<file path="src/rtl/conv_out_pool.sv">
// 2:1 max-pool, ReLU and round-and-shift requantize of the conv y stream to OUT_W bits.
// Pairs never straddle a frame; an odd frame's final sample is pooled alone.
module conv_out_pool #(
    parameter int IN_W      = 21,
    parameter int OUT_W     = 8,
    parameter int FRAME_LEN = 97,
    parameter int SHIFT     = 11
) (
    input  logic                    clk,
    input  logic                    reset,
    input  logic signed [IN_W-1:0]  s_data_in_y,
    input  logic                    s_valid_y,
    output logic                    s_ready_y,
    output logic signed [OUT_W-1:0] m_data_out_z,
    output logic                    m_valid_z,
    input  logic                    m_ready_z
);

    localparam int CNT_W = (FRAME_LEN > 1) ? $clog2(FRAME_LEN) : 1;
    localparam int INT_W = IN_W + 1;
    localparam logic [CNT_W-1:0]        LAST_IDX = CNT_W'(FRAME_LEN - 1);
    localparam logic signed [INT_W-1:0] ROUND    = INT_W'(2 ** (SHIFT - 1));
    localparam logic signed [INT_W-1:0] OUT_MAX  = INT_W'(2 ** (OUT_W - 1) - 1);

    typedef enum logic {
        EMPTY,
        HAVE_FIRST
    } state_t;

    state_t                   state_reg, state_next;
    logic [CNT_W-1:0]         in_cnt_reg, in_cnt_next;
    logic signed [IN_W-1:0]   pair_reg, pair_next;
    logic signed [OUT_W-1:0]  out_reg, out_next;
    logic                     valid_reg, valid_next;

    logic                     completing_slot;
    logic                     accept;
    logic                     complete;
    logic signed [INT_W-1:0]  sample_ext;
    logic signed [INT_W-1:0]  pair_ext;
    logic signed [INT_W-1:0]  max_val;
    logic signed [INT_W-1:0]  relu_val;
    logic signed [INT_W-1:0]  rounded;
    logic signed [INT_W-1:0]  quot;
    logic signed [OUT_W-1:0]  out_val;

    // Ready only drops on a slot that would produce an output while one is still unread.
    assign completing_slot = (state_reg == HAVE_FIRST) || (in_cnt_reg == LAST_IDX);
    assign s_ready_y       = !completing_slot || !valid_reg || m_ready_z;
    assign accept          = s_valid_y && s_ready_y;
    assign complete        = accept && completing_slot;

    assign m_data_out_z = out_reg;
    assign m_valid_z    = valid_reg;

    always_comb begin
        sample_ext = {s_data_in_y[IN_W-1], s_data_in_y};
        pair_ext   = {pair_reg[IN_W-1], pair_reg};
        max_val    = ((state_reg == HAVE_FIRST) && (pair_ext > sample_ext)) ? pair_ext : sample_ext;
        relu_val   = max_val[INT_W-1] ? '0 : max_val;
        rounded    = relu_val + ROUND;
        quot       = rounded >>> SHIFT;
        out_val    = (quot > OUT_MAX) ? OUT_MAX[OUT_W-1:0] : quot[OUT_W-1:0];
    end

    always_comb begin
        state_next  = state_reg;
        in_cnt_next = in_cnt_reg;
        pair_next   = pair_reg;
        out_next    = out_reg;
        valid_next  = valid_reg;

        if (accept) begin
            in_cnt_next = (in_cnt_reg == LAST_IDX) ? '0 : in_cnt_reg + CNT_W'(1);
            if (completing_slot) begin
                state_next = EMPTY;
            end else begin
                state_next = HAVE_FIRST;
                pair_next  = s_data_in_y;
            end
        end

        // A load in the same cycle as a drain keeps valid high with the new value.
        if (complete) begin
            out_next   = out_val;
            valid_next = 1'b1;
        end else if (m_ready_z) begin
            valid_next = 1'b0;
        end
    end

    always_ff @(posedge clk or negedge reset) begin
        if (!reset) begin
            state_reg  <= EMPTY;
            in_cnt_reg <= '0;
            pair_reg   <= '0;
            out_reg    <= '0;
            valid_reg  <= 1'b0;
        end else begin
            state_reg  <= state_next;
            in_cnt_reg <= in_cnt_next;
            pair_reg   <= pair_next;
            out_reg    <= out_next;
            valid_reg  <= valid_next;
        end
    end

endmodule

</file>
<file path="config.mk">
export PLATFORM = asap7
export DESIGN_NAME = conv_out_pool
export DESIGN_NICKNAME = d
export VERILOG_FILES = /design/src/rtl/conv_out_pool.sv
export SDC_FILE = /design/constraint.sdc
export NUM_CORES = 1
export LEC_CHECK = 0
export ABC_AREA = 1
export BUFFER_PORTS_ARGS = -buffer_cell BUFx3_ASAP7_75t_R
export CAP_MARGIN = 5
export CELL_PAD_IN_SITES_DETAIL_PLACEMENT = 2
export CELL_PAD_IN_SITES_GLOBAL_PLACEMENT = 2
export CORE_UTILIZATION = 43
export CORNER = BC
export DETAILED_ROUTE_END_ITERATION = 7
export HOLD_SLACK_MARGIN = 5.0
export PLACE_DENSITY = 0.93
export SETUP_SLACK_MARGIN = 10.0
export SYNTH_ARGS = -nofsm -noshare
export SYNTH_HDL_FRONTEND = slang
export SYNTH_SLANG_ARGS = --single-unit
</file>
<file path="constraint.sdc">
# times in ps, capacitances in fF
create_clock -name clk -period 900 [get_ports clk]
set_input_delay 180 -clock clk [delete_from_list [all_inputs] [get_ports clk]]
set_output_delay 180 -clock clk [all_outputs]
set_load 2 [all_outputs]
</file>
==> results <==
- The run finished with clean final reports.
- The average via count per standard cell is 6.077.
- The multi-input gate area in the final layout is 34.07 µm².
- Static timing analysis puts the maximum clock frequency at ~2.4 GHz.
- The min-delay analysis places its worst path in the category reg -> reg.
- The die is 13.09 µm wide.
- The peak fanout along the critical path is 4.
- IR analysis of the VDD net gives a maximum drop of between 2000 and 2500 µV.
- The height of the die is about 13 µm.
- The number of H-tree levels is 2.
- The tree built by TritonCTS fans out to 37 sinks.
- The M3 wirelength from detailed routing is 544 µm.
- The number of distinct standard cells referenced by the synthesized netlist is 27.
- For the finished layout, the period the worst path requires is 414.1 ps.
- Summing all non-filler instances in the final layout gives an area of 58.10 µm².
- The total placed cells including tap cells is 548.
- Counting flops with an async set or reset pin after synthesis yields a share of 100.0%.
- The residual antenna-violating net count after detailed routing is 0.
- The number of detailed-route iterations in the first pass is 2.
- The worst setup path is launched from an input pin.
- The congestion estimate from routability-driven global placement came to roughly 0.52.
- After detailed routing, the average wire length per cell comes to 1.780 µm.
- The wire length the detailed router placed on M2 is 378 µm.
- The die covers 171.4 µm².
- The transition time at the pin with the least slew margin is roughly 150 ps.
- Relative to the synthesized area, the layout overhead comes to 9.841%.
- After synthesis, the cell types taking the most area are DFFASRHQNx1_ASAP7_75t_R 27%, NOR2x1_ASAP7_75t_R 13%, AOI21x1_ASAP7_75t_R 7.7%.
- The buffering stage count on the worst path with inverters included is 2.
- Wires add up to 988 µm.
- The register with the most flip-flops in the layout has 21 of them.
- The total setup buffers inserted after CTS is 0.
- The longest individual stage delay on the worst path is 18 ps.
- The all-layer global routing usage is under 10%.
- The count of pins over their slew limit was 0.
- 0 antenna diodes ended up in the layout.
- The tree is rooted in a BUFx4_ASAP7_75t_R.
- The routed wire length on M4 is 39 µm.
- Clock tree synthesis inserted a total of 5 buffers.
- TritonCTS built the clock tree.
- At the worst endpoint, the required time is 720 ps.
- The initial standard-cell utilization of the core is 44.46%.
- Cells with a size suffix above 1 make up ~24% of the layout.
- Across the run, the number of max-cap violations was 0.
- Dividing the synthesized area by the synthesized cell count gives 0.1256 µm².
- For this block, the via count after detailed routing is 3373.
- The maximum clock path buffer count is 2.
- Setup repair after global routing left no endpoint under its margin.
- Ranked by instance count, the synthesized netlist is headed by 77 x NOR2x1_ASAP7_75t_R, 51 x INVx1_ASAP7_75t_R, 37 x DFFASRHQNx1_ASAP7_75t_R, 37 x NAND2x1_ASAP7_75t_R, 35 x AOI21x1_ASAP7_75t_R.
- Summed over its instances, the top area cell type makes up 26.52% of the synthesized netlist area.
- The most critical setup path has its startpoint at m_ready_z.
- The worst hold path begins at m_data_out_z[4]$_DFFE_PN0P_.
- In this run the static leakage power is 31.20 nW.
- Power spread over the standard cell area amounts to ~6400 nW/µm².
- The count of routing violations after the opening detailed-route iteration is 64.
- In this run the critical register-to-register path is launched from pair_reg[12]$_DFFE_PN0P_.
- The share of the yosys chip area belonging to registers is a little over a quarter.
- The synthesized cell area is 52.90 µm².
- Once detailed placement completed, the half-perimeter wirelength came to ~810 µm.
- The number of gates resized after CTS was 0.
- The via count of the first global-routing pass is 3644.
- For the final database, setup skew stands at between 2 and 3 ps.
- In the finished design, the share of the clock period the worst path needs comes to 46.01%.
- Fill cells in the final layout number 845.
- By instance count, the leading cell after synthesis is NOR2x1_ASAP7_75t_R.
- The kind of critical path is in -> out.
- The sequential cells in the finished layout cover a total of 14.03 µm².
- The most frequent cell on the critical path is BUFx3_ASAP7_75t_R.
- The maximum number of pins on one net before global-route repair is 44.
- The count of input and output buffers is 33.
- Walking the worst path, the cells encountered are BUFx3 -> NOR2x1 -> NAND2x1 -> BUFx3.
- The most used flip-flop cell after synthesis is DFFASRHQNx1_ASAP7_75t_R.
- The instance area after placement is roughly 57 µm².
- The number of nets in the layout is 500.
- After detailed routing, the number of remaining DRC violations is 0.
- The flip-flop and latch count after synthesis is 37.
- The number of failing setup endpoints in the final timing report is 0.
- The setup TNS is 0 ps.
- Summed over all layers, the global routing overflow is 0.
- The number of instances in the synthesized netlist is 421.
- For this run, the number of standard cells in the final layout without fillers is 555.
- Grouping stages by cell kind, the critical path spends the most delay in buffers and inverters.
- The hold violation count in the final report is 0.
- For this run, the number of Yosys warnings is 1.
- STA classifies the critical path endpoint as a primary output.
- Among all stages on the critical path, the largest delay is contributed by NAND2x1_ASAP7_75t_R.
- After clock tree synthesis, the clock-pin slew on the worst setup and hold paths is 18 ps.
- The core box area is 119.0 µm².
- The biggest area contributor in the post-synthesis netlist is DFFASRHQNx1_ASAP7_75t_R.
- The arrival time of the worst setup path is 234 ps.
- In this run the count of I/O pins placed on the die edge is 35.
- After floorplanning, the core was divided into 40 placement rows.
- The headroom to the max-slew limit is 52.18%.
- The clock network latency to the later pin of the worst-skew pair is 43 ps.
- The wire length of the first global-routing pass is 1708 µm.
- The count of hold-fix buffers inserted at cts is 0.
stage by stage:
stage / worst slack [ps] / hold WS [ps] / power, W / utilization, %
after global routing: 482.0 / 50.71 / 0.0003913 / 48.84
after CTS: 486.0 / 48.80 / 0.0003776 / 48.84
after floorplan: 475.0 / 47.98 / 0.0003128 / -
after detailed placement: 447.5 / 48.24 / 0.0003362 / 48.19
after global placement: 450.5 / 47.94 / 0.0003310 / 48.19
final: 485.9 / 48.37 / 0.0003743 / 48.84
tightest hold or removal path, cell delays in order (launching register included):
cell and delay, ps:
DFFASRHQNx1_ASAP7_75t_R 39, INVx1_ASAP7_75t_R 8, NOR2x1_ASAP7_75t_R 8, AOI21x1_ASAP7_75t_R 6
cells by family (layout without fill, tap and decap cells):
group,after synthesis,after routing,synth area share (%)
other cells,2,38,0.1654
compound gates,101,101,20.48
buf+inv,75,93,8.903
simple gates,166,166,31.81
xor+xnor,40,40,12.13
flops,37,37,26.52
per-layer routing:
layer | vias up | GRT usage, % | part of all wire (%)
M7 | - | 0 | 0
M6 | 0 | 0 | 0
M5 | 0 | 1.688 | 2.6
M4 | 26 | 1.658 | 3.9
M3 | 81 | 17.51 | 55
M2 | 1882 | 16.41 | 38
M1 | 1384 | - | -
path summary, 6_finish.rpt:
kind	end	slack, ps	cells past startpoint
max	s_ready_y	486	4
max reg2reg	m_data_out_z[4]$_DFFE_PN0P_	573	15
min in group asynchronous	pair_reg[8]$_DFFE_PN0P_	145	1
max in group asynchronous	pair_reg[16]$_DFFE_PN0P_	731	1
min	m_data_out_z[4]$_DFFE_PN0P_	48	3
min reg2reg	m_data_out_z[4]$_DFFE_PN0P_	48	3
placed cells by master (no fill, tap or decap):
cell type and count:
BUFx4_ASAP7_75t_R 5, INVx1_ASAP7_75t_R 51, NOR2x1_ASAP7_75t_R 77, TIEHIx1_ASAP7_75t_R 37
AOI22x1_ASAP7_75t_R 1, XNOR2x2_ASAP7_75t_R 18, NAND2x1_ASAP7_75t_R 37, NAND2x2_ASAP7_75t_R 10
NAND3x1_ASAP7_75t_R 10, INVx4_ASAP7_75t_R 1, DFFASRHQNx1_ASAP7_75t_R 37, INVx2_ASAP7_75t_R 2
AND3x1_ASAP7_75t_R 7, AO21x1_ASAP7_75t_R 31, TIELOx1_ASAP7_75t_R 1, AND4x1_ASAP7_75t_R 2
OAI21x1_ASAP7_75t_R 29, AND2x2_ASAP7_75t_R 7, NOR2x2_ASAP7_75t_R 10, AOI21x1_ASAP7_75t_R 35
OA21x2_ASAP7_75t_R 5, NOR3x1_ASAP7_75t_R 4, BUFx3_ASAP7_75t_R 33, AND2x4_ASAP7_75t_R 1
XOR2x2_ASAP7_75t_R 22, BUFx8_ASAP7_75t_R 1, OR5x1_ASAP7_75t_R 1
power by group:
group	leakage, nW	total [W]	switching, W	internal [W]
combinational	26.3	0.000216	0.000120	0.0000959
sequential	4.33	0.000116	0.0000285	0.0000879
clock	0.598	0.0000415	0.0000225	0.0000190
total	31.2	0.000374	0.000171	0.000203
cell type report:
cell class	count	area share (%)
clock buffer	6	1.179
inverter	53	4.040
clock inverter	1	0.1506
sequential	37	24.14
tie	38	2.861
tap	80	4.015
timing repair buffer	33	4.969
multi-input combinational	307	58.64
No activity file was read; power rests on OpenSTA's default activity.
